<file path="src/rtl/add_arb_pkg.sv">
// Shared types and digit-serial sizing for the round-robin serial adder arbiter.
package add_arb_pkg;

   typedef enum logic {
      ST_IDLE = 1'b0,
      ST_ADD  = 1'b1
   } state_t;

   localparam int DIGIT_BITS = 2;

   function automatic int num_digits(input int width);
      return width / DIGIT_BITS;
   endfunction

endpackage

</file>
<file path="src/rtl/add_arbiter_if.sv">
// Request/operand/result bundle for add_arbiter.
// Optional ADD_ARB_CARRY_EN adds the cout_o carry-out signal.
interface add_arbiter_if #(
   parameter int NUM_REQ = 4,
   parameter int WIDTH   = 10
) ();
   localparam int IDW = $clog2(NUM_REQ);

   logic [NUM_REQ-1:0]       req_i;
   logic [NUM_REQ*WIDTH-1:0] a_i;
   logic [NUM_REQ*WIDTH-1:0] b_i;
   logic [NUM_REQ-1:0]       gnt_o;
   logic [NUM_REQ-1:0]       done_o;
   logic [IDW-1:0]           id_o;
   logic [WIDTH-1:0]         sum_o;
   logic                     busy_o;
`ifdef ADD_ARB_CARRY_EN
   logic                     cout_o;
`endif

   modport slave (
      input  req_i, a_i, b_i,
      output gnt_o, done_o, id_o, sum_o,
`ifdef ADD_ARB_CARRY_EN
      cout_o,
`endif
      busy_o
   );

   modport master (
      output req_i, a_i, b_i,
      input  gnt_o, done_o, id_o, sum_o,
`ifdef ADD_ARB_CARRY_EN
      cout_o,
`endif
      busy_o
   );
endinterface

</file>
<file path="src/rtl/add_arbiter_serial_add_core.sv">
// Digit-serial adder: one shared 2-bit ripple stage, registered carry, sum shift register.
// ADD_ARB_CARRY_EN exposes the next carry so the top can register the final carry-out.
module serial_add_core
   import add_arb_pkg::*;
#(
   parameter int WIDTH = 10
) (
   input  logic             clk,
   input  logic             rst,
   input  logic             i_load,
   input  logic             i_step,
   input  logic [WIDTH-1:0] i_a,
   input  logic [WIDTH-1:0] i_b,
`ifdef ADD_ARB_CARRY_EN
   output logic             o_cout_nxt,
`endif
   output logic [WIDTH-1:0] o_sum_nxt
);
   logic [WIDTH-1:0]      r_a;
   logic [WIDTH-1:0]      r_b;
   logic [WIDTH-1:0]      r_sum;
   logic                  r_carry;
   logic [DIGIT_BITS:0]   w_dig;

   assign w_dig = {1'b0, r_a[DIGIT_BITS-1:0]} + {1'b0, r_b[DIGIT_BITS-1:0]}
                + {{DIGIT_BITS{1'b0}}, r_carry};

   // new digit enters at the MSB end so the word is aligned after the last step
   if (WIDTH > DIGIT_BITS) begin : g_shift
      assign o_sum_nxt = {w_dig[DIGIT_BITS-1:0], r_sum[WIDTH-1:DIGIT_BITS]};
   end else begin : g_single
      assign o_sum_nxt = w_dig[DIGIT_BITS-1:0];
   end

`ifdef ADD_ARB_CARRY_EN
   assign o_cout_nxt = w_dig[DIGIT_BITS];
`endif

   always_ff @(posedge clk) begin
      if (rst) begin
         r_a     <= '0;
         r_b     <= '0;
         r_sum   <= '0;
         r_carry <= 1'b0;
      end else if (i_load) begin
         r_a     <= i_a;
         r_b     <= i_b;
         r_sum   <= '0;
         r_carry <= 1'b0;
      end else if (i_step) begin
         r_a     <= r_a >> DIGIT_BITS;
         r_b     <= r_b >> DIGIT_BITS;
         r_sum   <= o_sum_nxt;
         r_carry <= w_dig[DIGIT_BITS];
      end
   end
endmodule

</file>
<file path="src/rtl/add_arbiter.sv">
// Round-robin arbiter feeding a shared digit-serial adder; one add in flight at a time.
// ADD_ARB_CARRY_EN adds a registered carry-out of the MSB (cout_o).
//
// state   | meaning
// IDLE    | waiting for any request; grants round-robin from r_ptr
// ADD     | winner's operands being added 2 bits per cycle
module add_arbiter
   import add_arb_pkg::*;
#(
   parameter int NUM_REQ = 4,
   parameter int WIDTH   = 10
) (
   input  logic          clk,
   input  logic          rst,
   add_arbiter_if.slave  bus
);
   localparam int IDW = $clog2(NUM_REQ);
   localparam int ND  = num_digits(WIDTH);
   localparam int CW  = (ND > 1) ? $clog2(ND) : 1;

   if ((WIDTH % DIGIT_BITS) != 0) begin : g_bad_width
      $error("add_arbiter: WIDTH must be a multiple of 2");
   end
   if (NUM_REQ < 2 || NUM_REQ > 8) begin : g_bad_num_req
      $error("add_arbiter: NUM_REQ must be in 2..8");
   end

   state_t             r_state, w_state_nxt;
   logic [IDW-1:0]     r_ptr, w_ptr_nxt;
   logic [IDW-1:0]     r_win, w_win_nxt;
   logic [CW-1:0]      r_cnt, w_cnt_nxt;
   logic [NUM_REQ-1:0] r_gnt, w_gnt_nxt;
   logic [NUM_REQ-1:0] r_done, w_done_nxt;
   logic [IDW-1:0]     r_id, w_id_nxt;
   logic [WIDTH-1:0]   r_sum, w_sum_nxt;
   logic               r_busy, w_busy_nxt;
   logic               w_load, w_step;
   logic               w_req_any;
   logic [IDW-1:0]     w_win_idx;
   logic [IDW-1:0]     w_probe;
   logic [WIDTH-1:0]   w_a_sel, w_b_sel;
   logic [WIDTH-1:0]   w_core_sum;
`ifdef ADD_ARB_CARRY_EN
   logic               r_cout, w_cout_nxt, w_core_cout;
`endif

   // scan from the far end so the hit closest to r_ptr wins
   always_comb begin
      w_req_any = 1'b0;
      w_win_idx = '0;
      w_probe   = '0;
      for (int i = NUM_REQ - 1; i >= 0; i--) begin
         w_probe = IDW'((int'(r_ptr) + i) % NUM_REQ);
         if (bus.req_i[w_probe]) begin
            w_req_any = 1'b1;
            w_win_idx = w_probe;
         end
      end
   end

   assign w_a_sel = bus.a_i[int'(w_win_idx)*WIDTH +: WIDTH];
   assign w_b_sel = bus.b_i[int'(w_win_idx)*WIDTH +: WIDTH];

   serial_add_core #(.WIDTH(WIDTH)) u_core (
      .clk        (clk),
      .rst        (rst),
      .i_load     (w_load),
      .i_step     (w_step),
      .i_a        (w_a_sel),
      .i_b        (w_b_sel),
`ifdef ADD_ARB_CARRY_EN
      .o_cout_nxt (w_core_cout),
`endif
      .o_sum_nxt  (w_core_sum)
   );

   always_comb begin
      w_state_nxt = r_state;
      w_ptr_nxt   = r_ptr;
      w_win_nxt   = r_win;
      w_cnt_nxt   = r_cnt;
      w_gnt_nxt   = '0;
      w_done_nxt  = '0;
      w_id_nxt    = r_id;
      w_sum_nxt   = r_sum;
      w_busy_nxt  = r_busy;
      w_load      = 1'b0;
      w_step      = 1'b0;
`ifdef ADD_ARB_CARRY_EN
      w_cout_nxt  = r_cout;
`endif
      case (r_state)
         ST_IDLE: begin
            if (w_req_any) begin
               w_load               = 1'b1;
               w_gnt_nxt[w_win_idx] = 1'b1;
               w_win_nxt            = w_win_idx;
               w_busy_nxt           = 1'b1;
               w_cnt_nxt            = CW'(ND - 1);
               w_state_nxt          = ST_ADD;
            end
         end
         ST_ADD: begin
            w_step = 1'b1;
            if (r_cnt == '0) begin
               w_sum_nxt        = w_core_sum;
               w_id_nxt         = r_win;
               w_done_nxt[r_win] = 1'b1;
               w_busy_nxt       = 1'b0;
               w_ptr_nxt        = (r_win == IDW'(NUM_REQ - 1)) ? '0 : r_win + 1'b1;
               w_state_nxt      = ST_IDLE;
`ifdef ADD_ARB_CARRY_EN
               w_cout_nxt       = w_core_cout;
`endif
            end else begin
               w_cnt_nxt = r_cnt - 1'b1;
            end
         end
         default: w_state_nxt = ST_IDLE;
      endcase
   end

   always_ff @(posedge clk) begin
      if (rst) begin
         r_state <= ST_IDLE;
         r_ptr   <= '0;
         r_win   <= '0;
         r_cnt   <= '0;
         r_gnt   <= '0;
         r_done  <= '0;
         r_id    <= '0;
         r_sum   <= '0;
         r_busy  <= 1'b0;
`ifdef ADD_ARB_CARRY_EN
         r_cout  <= 1'b0;
`endif
      end else begin
         r_state <= w_state_nxt;
         r_ptr   <= w_ptr_nxt;
         r_win   <= w_win_nxt;
         r_cnt   <= w_cnt_nxt;
         r_gnt   <= w_gnt_nxt;
         r_done  <= w_done_nxt;
         r_id    <= w_id_nxt;
         r_sum   <= w_sum_nxt;
         r_busy  <= w_busy_nxt;
`ifdef ADD_ARB_CARRY_EN
         r_cout  <= w_cout_nxt;
`endif
      end
   end

   assign bus.gnt_o  = r_gnt;
   assign bus.done_o = r_done;
   assign bus.id_o   = r_id;
   assign bus.sum_o  = r_sum;
   assign bus.busy_o = r_busy;
`ifdef ADD_ARB_CARRY_EN
   assign bus.cout_o = r_cout;
`endif
endmodule

</file>
<file path="src/flat_wrapper.sv">
// flat-port wrapper written by rule: the top's interface ports become plain ports
module add_arbiter_flat import add_arb_pkg::*;
#(
   parameter int NUM_REQ = 4,
   parameter int WIDTH   = 10
)
  (clk, rst, bus_req_i, bus_a_i, bus_b_i, bus_gnt_o, bus_done_o, bus_id_o, bus_sum_o, bus_busy_o);
  add_arbiter_if #(.NUM_REQ(NUM_REQ), .WIDTH(WIDTH)) bus_i ();
  input  logic clk;
  input  logic rst;
  input wire logic [$bits(bus_i.req_i)-1:0] bus_req_i;
  input wire logic [$bits(bus_i.a_i)-1:0] bus_a_i;
  input wire logic [$bits(bus_i.b_i)-1:0] bus_b_i;
  output wire logic [$bits(bus_i.gnt_o)-1:0] bus_gnt_o;
  output wire logic [$bits(bus_i.done_o)-1:0] bus_done_o;
  output wire logic [$bits(bus_i.id_o)-1:0] bus_id_o;
  output wire logic [$bits(bus_i.sum_o)-1:0] bus_sum_o;
  output wire logic [$bits(bus_i.busy_o)-1:0] bus_busy_o;
  assign bus_i.req_i = bus_req_i;
  assign bus_i.a_i = bus_a_i;
  assign bus_i.b_i = bus_b_i;
  assign bus_gnt_o = bus_i.gnt_o;
  assign bus_done_o = bus_i.done_o;
  assign bus_id_o = bus_i.id_o;
  assign bus_sum_o = bus_i.sum_o;
  assign bus_busy_o = bus_i.busy_o;
  add_arbiter #(.NUM_REQ(NUM_REQ), .WIDTH(WIDTH)) u_core (.clk(clk), .rst(rst), .bus(bus_i));
endmodule
</file>
<file path="config.mk">
export PLATFORM = ihp-sg13g2
export DESIGN_NAME = add_arbiter_flat
export DESIGN_NICKNAME = d
export VERILOG_FILES = /design/src/rtl/add_arb_pkg.sv /design/src/rtl/add_arbiter_if.sv /design/src/rtl/add_arbiter_serial_add_core.sv /design/src/rtl/add_arbiter.sv /design/src/flat_wrapper.sv
export SDC_FILE = /design/constraint.sdc
export NUM_CORES = 1
export LEC_CHECK = 0
export BUFFER_PORTS_ARGS = -buffer_cell sg13g2_buf_4
export CAP_MARGIN = 40
export CORE_ASPECT_RATIO = 0.6
export CORE_MARGIN = 20
export CORE_UTILIZATION = 56
export CTS_BUF_LIST = sg13g2_buf_8
export CTS_CLUSTER_DIAMETER = 80
export CTS_CLUSTER_SIZE = 8
export DETAILED_ROUTE_END_ITERATION = 10
export PLACE_DENSITY = 0.94
export SYNTH_ARGS = -nofsm -noshare
export SYNTH_HDL_FRONTEND = slang
export SYNTH_SLANG_ARGS = --single-unit
</file>
<file path="constraint.sdc">
create_clock -name clk -period 3.4 [get_ports clk]
set_input_delay 0.68 -clock clk [delete_from_list [all_inputs] [get_ports clk]]
set_output_delay 0.68 -clock clk [all_outputs]
set_load 0.01 [all_outputs]
</file>
# Yosys cells after proc, flatten, opt, wreduce, memory -nomap -nowiden
# Index checks and enable logic that the tools add are counted.
# totals
regBits	60
# op_classes
n_addsub	7
n_mul	1
n_lt_le_gt_ge	8
eq_ne	4
shift	2
muxes	36
bitwise_logic	3
n_reduce_logical	11
# ops
op	count
$shiftx A40 B32 Y10	2
$mux W10	4
$lt A2 B3 Y1 const B	6
$mux W1	16
$mux W2	5
$bmux W1 S2	4
$reduce_and A2 Y1	4
$mux W3	2
$pmux W3 S2	1
$reduce_or A3 Y1	2
$mul A2 B3 Y5 const B	1
$add A2 B1 Y2 const B	2
$add A2 B2 Y2 const B	2
$demux W1 S2	2
$ge A2 B1 Y1 const B	2
$ne A2 B2 Y1 const B	2
$pmux W1 S2	2
$add A2 B2 Y3	1
$add A3 B1 Y3	1
$logic_not A3 Y1	1
$not A1 Y1	3
$sub A3 B1 Y3 const B	1
$eq A2 B2 Y1 const B	1
$logic_and A1 B1 Y1	2
3 further kinds	3

# Longest topological paths before layout
# Gate-level depths: netlist of run 1.
# logic_depth
word_depth	11
mapped_depth	8
mapped_depth_nobuf	5

# Cells and area by module
# From an unflattened synthesis of run 1, not the netlist that was laid out.
# hier_totals
hier_cells	335
hier_area_um2	6005.6
# modules_own_cells
module	n_inst	cells_per_inst	area_each_um2	seq_area_each_um2
add_arbiter	1	158	3200.6	1420.7
serial_add_core	1	177	2805.1	1420.7

# Worst setup path before layout of run 1
# No wires, ideal clock.
# synth_timing
kind	input port to flip-flop
from	input port bus_req_i[0]
to	register u_core.u_core.r_a[3]
setup_time_ps	139
arrival_ps	1501
path_slack_ps	1761
cell_stages	6
cell_sequence	nor4_2 nand2b_2 nor2_2 buf_8 a221oi_1 a221oi_1
# synth_between
elab_chain_len	9
elab_cells_between_ends	22
classes_between	mul: 1; shift: 1; mux: 19; reduce/logical: 1
# synth_lines
element	line	source
start, declared	flat_wrapper.sv:11	input wire logic [$bits(bus_i.req_i)-1:0] bus_req_i;
$bmux W1 S2	add_arbiter.sv:54	if (bus.req_i[w_probe]) begin
$mux W1 (not written as such)	add_arbiter.sv:54	
$mux W2 or $mux W1 (tied branches) (4 in a row)	add_arbiter.sv:54	
$mul A2 B3 Y5 or $mux W1 (tied branches)	add_arbiter.sv:61, add_arbiter.sv:94	
$shiftx A40 B32 Y10 or $mux W1 (tied branches)	add_arbiter.sv:61, add_arbiter.sv:92	
$mux W10 or $reduce_bool A2 Y1 (tied branches)	--	
end signal, assigned	add_arbiter_serial_add_core.sv:46	r_a <= i_a;
end signal, assigned	add_arbiter_serial_add_core.sv:51	r_a <= r_a >> DIGIT_BITS;
end, declared	add_arbiter_serial_add_core.sv:19	logic [WIDTH-1:0] r_a;
# Several ways; a longest one is shown, not always the timed one. The select of a mux whose other input is x is not followed.
# A chain may end at the register's enable or synchronous reset.

# Final worst setup path of run 1
# layout_timing
from	input port bus_req_i[0]
to	register u_core.u_core.r_b[1]
# layout_between
elab_chain_len	9
elab_cells_between_ends	22
classes_between	mul: 1; shift: 1; mux: 19; reduce/logical: 1
# layout_lines
element	line	source
$bmux W1 S2	add_arbiter.sv:54	
$mux W1 (not written as such)	add_arbiter.sv:54	
$mux W2 or $mux W1 (tied branches) (4 in a row)	add_arbiter.sv:54	
$mul A2 B3 Y5 or $mux W1 (tied branches)	add_arbiter.sv:62, add_arbiter.sv:94	
$shiftx A40 B32 Y10 or $mux W1 (tied branches)	add_arbiter.sv:62, add_arbiter.sv:92	
$mux W10 or $reduce_bool A2 Y1 (tied branches)	--	
end signal, assigned	add_arbiter_serial_add_core.sv:47	r_b <= i_b;
end signal, assigned	add_arbiter_serial_add_core.sv:52	r_b <= r_b >> DIGIT_BITS;
end, declared	add_arbiter_serial_add_core.sv:20	logic [WIDTH-1:0] r_b;
# Several ways; a longest one is shown, not always the timed one. The select of a mux whose other input is x is not followed.

==> out/metrics.yaml, run 1 <==
cts_made_buffers: 17
max_freq_mhz: 487
cap_violations: 0
grt_max_degree: 17
place_hpwl_um: 14300
worstHoldPathType: "register to register"
drive_above_1_share_pct: 22.7
synth_area_leader_cell: "dfrbpq_1"
status: "finished with violations"
std_cell_rows: 21
peakVddDrop_mv: 2.15
synth_compound_area_share_pct: 27.1
fin_tns_setup_ns: 0
grt_pass1_vias: 3861
cp_max_fo: 8
seqPwrFrac_pct: 54.4
use_metal4_pct: 0.590
crit_type: "input port to register"
cts_num_sinks: 58
grt-busiest-layer: "Metal2"
final_core_util_pct: 79.7
synth_top_area_share_pct: 44.4
dr_total_vias: 3846
synthMuxAreaShare_pct: 0.312
synthSimpleGateAreaFrac_pct: 18.4
hold_viol: 0
synth_xor_area_share_pct: 1.14
pwr-share-clk_pct: 30.7
finalSetupViolations: 0
grt_use_metal3_pct: 19.3
synth_seq_area_share_pct: 44.4
synth_comb_area_leader: "compound AO/OA/AOI/OAI gates"
die_x_um: 178
dieArea_sq_mm: 0.0218
routabilityCongestion: 0.615
grt_pass1_wl_um: 27000
postCtsSetupRepairBufs: 0
syn_area_sq_mm: 0.00639
cp_slowest_cell: "nor4_2"
core_sq_mm: 0.0109
max_stage_delay_ns: 0.28
finalPower_mw: 1.87
maxSlewViolCount: 0
p_leak_nw: 212
clkTransAtPathRegs_ns: 0.03
drt_iter0_markers: 298
drc: 0
cts_buffer_depth: 2
syn-instance-count: 389
maxSlewHeadroom_pct: 82.8
p_per_area_mw_per_mm2: 215
clockRootBuffer: "buf_8"
tightest_slew_ns: 0.431
violations: "max-fanout violations"
finalCritPeriodShare_pct: 60.4
worstPathRequired_ns: 3.48
period_minus_slack_ns: 2.05
end_kind: "register"
path_cells: "buf_4 > nor4_2 > nand2b_2 > nor2_2 > buf_1 > buf_1 > buf_1 > a221oi_1 > a221oi_1"
vias_per_cell: 6.56
htree_num_levels: 4
ys.warnings.count: 1
cts_hold_buffers: 0
rsz0062_at_grt: "no"
drt_wl_total_um: 17700
switching_share_pct: 21.0
start_util_pct: 58.5
grt_antenna_before_repair: 0
area_growth_pct: 36.2
final_cell_mix: "buf_4 (106), a221oi_1 (60), dfrbpq_1 (58), tiehi (58), buf_1 (47)"
synthTopCellsByArea: "dfrbpq_1 (44%), a221oi_1 (14%), a22oi_1 (6.3%), a21oi_1 (4.1%), and4_1 (3.6%)"
final_common_cell: "buf_4"
grtUsagemetal2_pct: 24.2
overflow: 0
ant_nets: 0
die_height_um: 123
drv_fanout: 1
boundaryPins: 107
grt_usage_pct: 10.9
first_pass_iters: 5
ys_types: 34
taps: 0
avgRoutedWirePerCell_um: 30.2
cts_tree: "done"
diodes: 0
cts_resized: 0
port_buffers: 106
skew_ns: 0.00311
cellInternalPower_mw: 1.48
crit_arrival_ns: 2.13
ys_ff_latch: 58
path_common_cell: "buf_1"
p_switching_mw: 0.393
fin_nets: 668
avgSynthCellArea_sq_um: 16.4
cp-start-kind: "input port"
comb_power_share_pct: 14.9
clock_latency_ns: 0.22
-- worst paths after layout --
| path | start | to | slack [ns] | cells after the start |
|---|---|---|---|---|
| hold / removal | u_core.u_core.r_sum[2] | u_core.bus.sum_o[0] | 0.31 | 2 |
| setup / recovery | bus_req_i[0] | u_core.u_core.r_b[1] | 1.35 | 9 |
| hold reg to reg | u_core.u_core.r_sum[2] | u_core.bus.sum_o[0] | 0.31 | 2 |
| setup reg to reg | u_core.r_ptr[1] | u_core.u_core.r_b[1] | 1.60 | 8 |
-- registers in the layout (all words and copies together), names as in the netlist --
name                   cells
u_core.bus.busy_o          1
u_core.bus.done_o          4
u_core.bus.gnt_o           4
u_core.bus.id_o            2
u_core.bus.sum_o          10
u_core.r_cnt               3
u_core.r_ptr               2
u_core.r_state             1
u_core.r_win               2
u_core.u_core.r_a         10
u_core.u_core.r_b         10
u_core.u_core.r_carry      1
u_core.u_core.r_sum        8
-- area by class of cell --
class | instances | area [sq um]
clock buffers | 17 | 401
clock inverters | 6 | 32.7
fillers | 422 | 2220
inverters | 23 | 125
multi-input cells | 270 | 3000
flip-flops and latches | 58 | 2840
tie cells | 58 | 421
repair buffers | 154 | 1890
-- metrics by stage --
step	std cells	instance area, sq um	setup slack [ns]	hold slack (ns)
after floorplan	446	6810	1.76	0.277
after global placement	563	8280	1.33	0.289
after detailed placement	563	8280	1.19	0.304
after CTS	586	8710	1.41	0.312
after global routing	586	8710	1.26	0.336
final	586	8710	1.35	0.312
-- Yosys cell counts --
| master | instances |
|---|---|
| a21o_1 | 3 |
| or4_1 | 8 |
| nor2_2 | 1 |
| buf_1 | 21 |
| inv_1 | 23 |
| nand2b_1 | 2 |
| nand2_2 | 1 |
| dfrbpq_1 | 58 |
| nor3_1 | 6 |
| nor3_2 | 1 |
| a21oi_2 | 1 |
| nand3_1 | 2 |
| and3_1 | 2 |
| and2_1 | 18 |
| nor4_2 | 1 |
| a22oi_1 | 37 |
| xor2_1 | 1 |
| tiehi | 1 |
| xnor2_1 | 4 |
| nand3b_1 | 1 |
| nor2b_2 | 1 |
| a21oi_1 | 29 |
| a221oi_1 | 60 |
| buf_4 | 1 |
| o21ai_1 | 16 |
| mux2_2 | 1 |
| buf_8 | 8 |
| nand2_1 | 20 |
| nor2_1 | 20 |
| buf_2 | 7 |
| nand2b_2 | 1 |
| nor2b_1 | 16 |
| and4_1 | 16 |
| or2_2 | 1 |
-- critical path, delay by kind of cell --
family                 cells  cell delay [ns]
and+or+nand+nor            3             0.61
buffers and inverters      4             0.55
AOI/OAI and AO/OA          2             0.28
-- cells by family after synthesis --
logic type,after synthesis
DFF,58
AOI/OAI and AO/OA,146
buffers and inverters,60
xor gates and xnor gates,5
muxes,1
and+or+nand+nor,118
other,1
-- power by group through the flow --
stage	Combinational (mW)	Clock (mW)	Sequential [mW]
6_report	0.278	0.574	1.02
3_3_place_gp	0.257	0	1.02
5_1_grt	0.300	0.607	1.02
3_5_place_dp	0.268	0	1.02
4_1_cts	0.272	0.578	1.02
2_1_floorplan	0.159	0	1.01
-- per-layer routing --
metal / routed length [um] / part of all wire, %
Metal2: 7970 / 45
Metal3: 8590 / 49
Metal4: 1100 / 6.2
Metal5: 31 / 0.18
No activity file was read; power rests on OpenSTA's default activity.
==> run 2: changes to the inputs <==
--- a/config.mk
+++ b/config.mk
@@ -9,12 +9,12 @@
 export CAP_MARGIN = 40
 export CORE_ASPECT_RATIO = 0.6
 export CORE_MARGIN = 20
-export CORE_UTILIZATION = 56
+export CORE_UTILIZATION = 50
 export CTS_BUF_LIST = sg13g2_buf_8
 export CTS_CLUSTER_DIAMETER = 80
 export CTS_CLUSTER_SIZE = 8
 export DETAILED_ROUTE_END_ITERATION = 10
-export PLACE_DENSITY = 0.94
+export PLACE_DENSITY = 0.89
 export SYNTH_ARGS = -nofsm -noshare
 export SYNTH_HDL_FRONTEND = slang
 export SYNTH_SLANG_ARGS = --single-unit
==> constraint.sdc (replaced) <==
create_clock -name clk -period 1.66 [get_ports clk]
set_input_delay 0.332 -clock clk [delete_from_list [all_inputs] [get_ports clk]]
set_output_delay 0.332 -clock clk [all_outputs]
set_load 0.01 [all_outputs]
==> out/metrics.yaml, run 2 (same netlist as run 1, synthesis figures left out) <==
drt_iter0_markers: 190
drive_above_1_share_pct: 23.4
maxSlewHeadroom_pct: 85.1
die_x_um: 186
p_per_area_mw_per_mm2: 432
cts_num_sinks: 58
worstPathRequired_ns: 1.75
taps: 0
boundaryPins: 107
grt_usage_pct: 9.21
final_common_cell: "buf_4"
first_pass_iters: 4
rsz0062_at_grt: "no"
avgRoutedWirePerCell_um: 27.6
final_cell_mix: "buf_4 (106), a221oi_1 (60), dfrbpq_1 (58), tiehi (58), buf_1 (50)"
fin_tns_setup_ns: 0
violations: "max-fanout violations"
setup_ws_ns: 0.180
vias_per_cell: 6.30
tightest_slew_ns: 0.375
cts_resized: 0
core_sq_mm: 0.0121
stdcell_area_sq_mm: 0.00882
max_freq_mhz: 676
cts_made_buffers: 17
worstHoldPathType: "input port to register"
period_minus_slack_ns: 1.48
clkTransAtPathRegs_ns: 0.03
skew_ns: 0.00685
grt_pass1_vias: 3771
grt_antenna_before_repair: 0
std_cell_rows: 22
drv_fanout: 1
multiInputGateArea_sq_mm: 0.00300
crit_arrival_ns: 1.57
maxSlewViolCount: 0
finalSetupViolations: 0
overflow: 0
clockRootBuffer: "buf_8"
crit_type: "register to register"
dieArea_sq_mm: 0.0237
drc: 0
nFillCells: 537
cp-start-kind: "register"
hold_viol: 0
htree_num_levels: 4
place_ws_ns: 0.0365
p_leak_nw: 273
dr_total_vias: 3746
cp_max_fo: 8
fin_nets: 677
diodes: 0
dpl-instance-area_sq_mm: 0.00838
end_kind: "register"
port_buffers: 106
status: "finished with violations"
start_util_pct: 52.9
final-seq-area_sq_mm: 0.00284
cts_buffer_depth: 2
die_height_um: 128
ant_nets: 0
grt_pass1_wl_um: 24700
area_growth_pct: 37.9
grt_max_degree: 17
postCtsSetupRepairBufs: 0
finalPower_mw: 3.81
cap_violations: 0
routabilityCongestion: 0.536
cts_hold_buffers: 0
drt_wl_total_um: 16400
cts_tree: "done"
place_hpwl_um: 13400
finalCritPeriodShare_pct: 89.2
clock_latency_ns: 0.22
peakVddDrop_mv: 5.00
==> run 2: cell types whose count changed in the layout (fill, tap and decap cells not counted), sizes merged <==
cell  previous run  this run
buf            171       180
==> run 2: metrics by stage <==
step | hold WS (ns) | utilization, % | std cells
6_report | 0.278 | 72.9 | 595
4_1_cts | 0.269 | 72.9 | 595
3_5_place_dp | 0.291 | 69.3 | 572
3_3_place_gp | 0.296 | 69.3 | 572
2_1_floorplan | 0.277 | - | 446
5_1_grt | 0.259 | 72.9 | 595
==> run 2: final cells by class <==
type,instances,share of cell area (%)
clock buffer,17,4.55
clock inverter,6,0.370
inverter,23,1.42
multi-input combinational,270,34.0
sequential,58,32.2
tie,58,4.77
timing repair buffer,163,22.6
==> run 2: report_power, final <==
group / internal [mW] / total (mW) / switching (mW)
logic: 0.271 / 0.567 / 0.295
registers: 2.01 / 2.08 / 0.0709
clock network: 0.753 / 1.16 / 0.411
==> run 2: path summary, 6_finish.rpt <==
kind | startpoint | to | slack [ns] | cells past startpoint
setup / recovery | u_core.r_ptr[1] | u_core.u_core.r_a[9] | 0.18 | 7
setup reg to reg | u_core.r_ptr[1] | u_core.u_core.r_a[9] | 0.18 | 7
hold reg to reg | u_core.u_core.r_sum[2] | u_core.bus.sum_o[0] | 0.30 | 2
hold / removal | bus_a_i[29] | u_core.u_core.r_a[9] | 0.28 | 3
==> run 2: worst max-delay path, cell delays in order, from the launching register on <==
cell	delay (ns)
dfrbpq_1	0.26
nand2b_1	0.14
a21o_1	0.20
nand3_1	0.16
buf_2	0.16
buf_1	0.16
a221oi_1	0.17
a221oi_1	0.10
==> run 2: metal layers <==
| metal | share of wire, % | vias up | routed length (um) | GRT usage [%] |
|---|---|---|---|---|
| Metal3 | 49 | 157 | 8080 | 16.3 |
| Metal2 | 46 | 1699 | 7590 | 21.0 |
| Metal1 | - | 1890 | - | - |
| Metal4 | 4.6 | 0 | 753 | 0.0970 |
| Metal5 | 0 | - | 0 | 0 |
==> run 3: changes to the inputs <==
--- a/config.mk
+++ b/config.mk
@@ -15,6 +15,7 @@
 export CTS_CLUSTER_SIZE = 8
 export DETAILED_ROUTE_END_ITERATION = 10
 export PLACE_DENSITY = 0.89
+export REMOVE_ABC_BUFFERS = 1
 export SYNTH_ARGS = -nofsm -noshare
 export SYNTH_HDL_FRONTEND = slang
 export SYNTH_SLANG_ARGS = --single-unit
==> out/metrics.yaml, run 3 (same netlist as run 1, synthesis figures left out) <==
status: "finished with violations"
violations: "max-fanout violations"
hold_viol: 0
end_kind: "register"
grt_pass1_wl_um: 26100
avgRoutedWirePerCell_um: 28.1
worstHoldPathType: "input port to register"
finalSetupViolations: 0
drc: 0
tightest_slew_ns: 0.341
skew_ns: 0.00383
start_util_pct: 52.9
htree_num_levels: 4
multiInputGateArea_sq_mm: 0.00300
drv_fanout: 1
boundaryPins: 107
clock_latency_ns: 0.22
dieArea_sq_mm: 0.0237
rsz0062_at_grt: "no"
fin_tns_setup_ns: 0
port_buffers: 106
crit_arrival_ns: 1.55
maxSlewHeadroom_pct: 86.4
worstPathRequired_ns: 1.73
clkTransAtPathRegs_ns: 0.03
grt_usage_pct: 9.62
area_growth_pct: 37.7
final_common_cell: "buf_4"
drive_above_1_share_pct: 23.2
cts_num_sinks: 58
rrSetupSlack_ns: 0.18
timing.rr.end: "u_core.u_core.r_b[8]"
core_sq_mm: 0.0121
dr_total_vias: 3764
dp_cells: 573
maxSlewViolCount: 0
final_core_util_pct: 72.8
wl_metal3_um: 7430
crit_path_end: "u_core.u_core.r_b[8]"
grt_antenna_before_repair: 0
drt_wl_total_um: 16700
die_height_um: 128
drt_iter0_markers: 201
period_minus_slack_ns: 1.48
diodes: 0
place_hpwl_um: 13500
clockRootBuffer: "buf_8"
max_freq_mhz: 674
nFillCells: 552
std_cell_rows: 22
cp_max_fo: 8
crit_type: "register to register"
taps: 0
postCtsSetupRepairBufs: 0
wl_metal4_um: 880
first_pass_iters: 4
cts_hold_buffers: 0
rr_startpoint: "u_core.r_ptr[1]"
die_x_um: 186
final-seq-area_sq_mm: 0.00284
p_leak_nw: 271
grt_max_degree: 17
cp-start-kind: "register"
crit_start: "u_core.r_ptr[1]"
ant_nets: 0
overflow: 0
worst_r2r_path_depth: 7
peakVddDrop_mv: 5.25
cts_resized: 0
finalCritPeriodShare_pct: 89.3
cts_buffer_depth: 2
metal2_length_um: 8420
cap_violations: 0
p_per_area_mw_per_mm2: 434
final_cell_mix: "buf_4 (106), a221oi_1 (60), dfrbpq_1 (58), tiehi (58), buf_1 (52)"
stdcell_count: 596
fin_nets: 678
cts_made_buffers: 17
routabilityCongestion: 0.551
cts_tree: "done"
vias_per_cell: 6.32
grt_pass1_vias: 3886
run 3: cell types whose count changed in the layout (fill, tap and decap cells not counted):
cell / delta
buf_8: -1
buf_1: +2
run 3: where the power goes:
group	total, mW	internal [mW]	switching [mW]
logic	0.572	0.273	0.299
clock network	1.17	0.753	0.417
registers	2.08	2.01	0.0691
run 3: routing by layer:
metal   up-vias  share of wire [%]  global-route usage, %
Metal3      174                 44                   15.2
Metal1     1897                  -                      -
Metal4        0                5.3                      0
Metal5        -                  0                      0
Metal2     1693                 50                   24.4
run 3: worst min-delay path by stage:
stage / startpoint / to / slack [ns] / cells after the start
final: bus_a_i[29] / u_core.u_core.r_a[9] / 0.29 / 3
after global routing: bus_a_i[29] / u_core.u_core.r_a[9] / 0.29 / 3
after CTS: bus_a_i[29] / u_core.u_core.r_a[9] / 0.28 / 3
after detailed placement: u_core.u_core.r_sum[2] / u_core.bus.sum_o[0] / 0.30 / 2
after global placement: u_core.u_core.r_sum[2] / u_core.bus.sum_o[0] / 0.29 / 2
after floorplan: u_core.u_core.r_sum[2] / u_core.bus.sum_o[0] / 0.28 / 2
run 3: cell type report:
| cell class | instances | area share [%] |
|---|---|---|
| flip-flops and latches | 58 | 32.3 |
| inverters | 23 | 1.42 |
| repair buffers | 164 | 22.5 |
| clock buffers | 17 | 4.55 |
| clock inverters | 6 | 0.371 |
| tie cells | 58 | 4.78 |
| multi-input cells | 270 | 34.1 |
run 3: worst max-delay path, cell delays in order, from the launching register on:
cell and delay, ns:
dfrbpq_1 0.27, nand2b_1 0.14, a21o_1 0.15, buf_1 0.13, buf_1 0.19, and4_1 0.20
a221oi_1 0.05, a221oi_1 0.20
run 3: metrics by stage:
| step | total power, mW | setup WS [ns] | hold slack, ns | cell area, sq um |
|---|---|---|---|---|
| 2_1_floorplan | 2.35 | -0.302 | 0.277 | 6390 |
| 3_3_place_gp | 2.62 | 0.148 | 0.291 | 8370 |
| 3_5_place_dp | 2.65 | 0.0592 | 0.296 | 8370 |
| 4_1_cts | 3.82 | 0.221 | 0.282 | 8810 |
| 5_1_grt | 3.95 | 0.118 | 0.288 | 8810 |
| 6_report | 3.82 | 0.177 | 0.293 | 8810 |
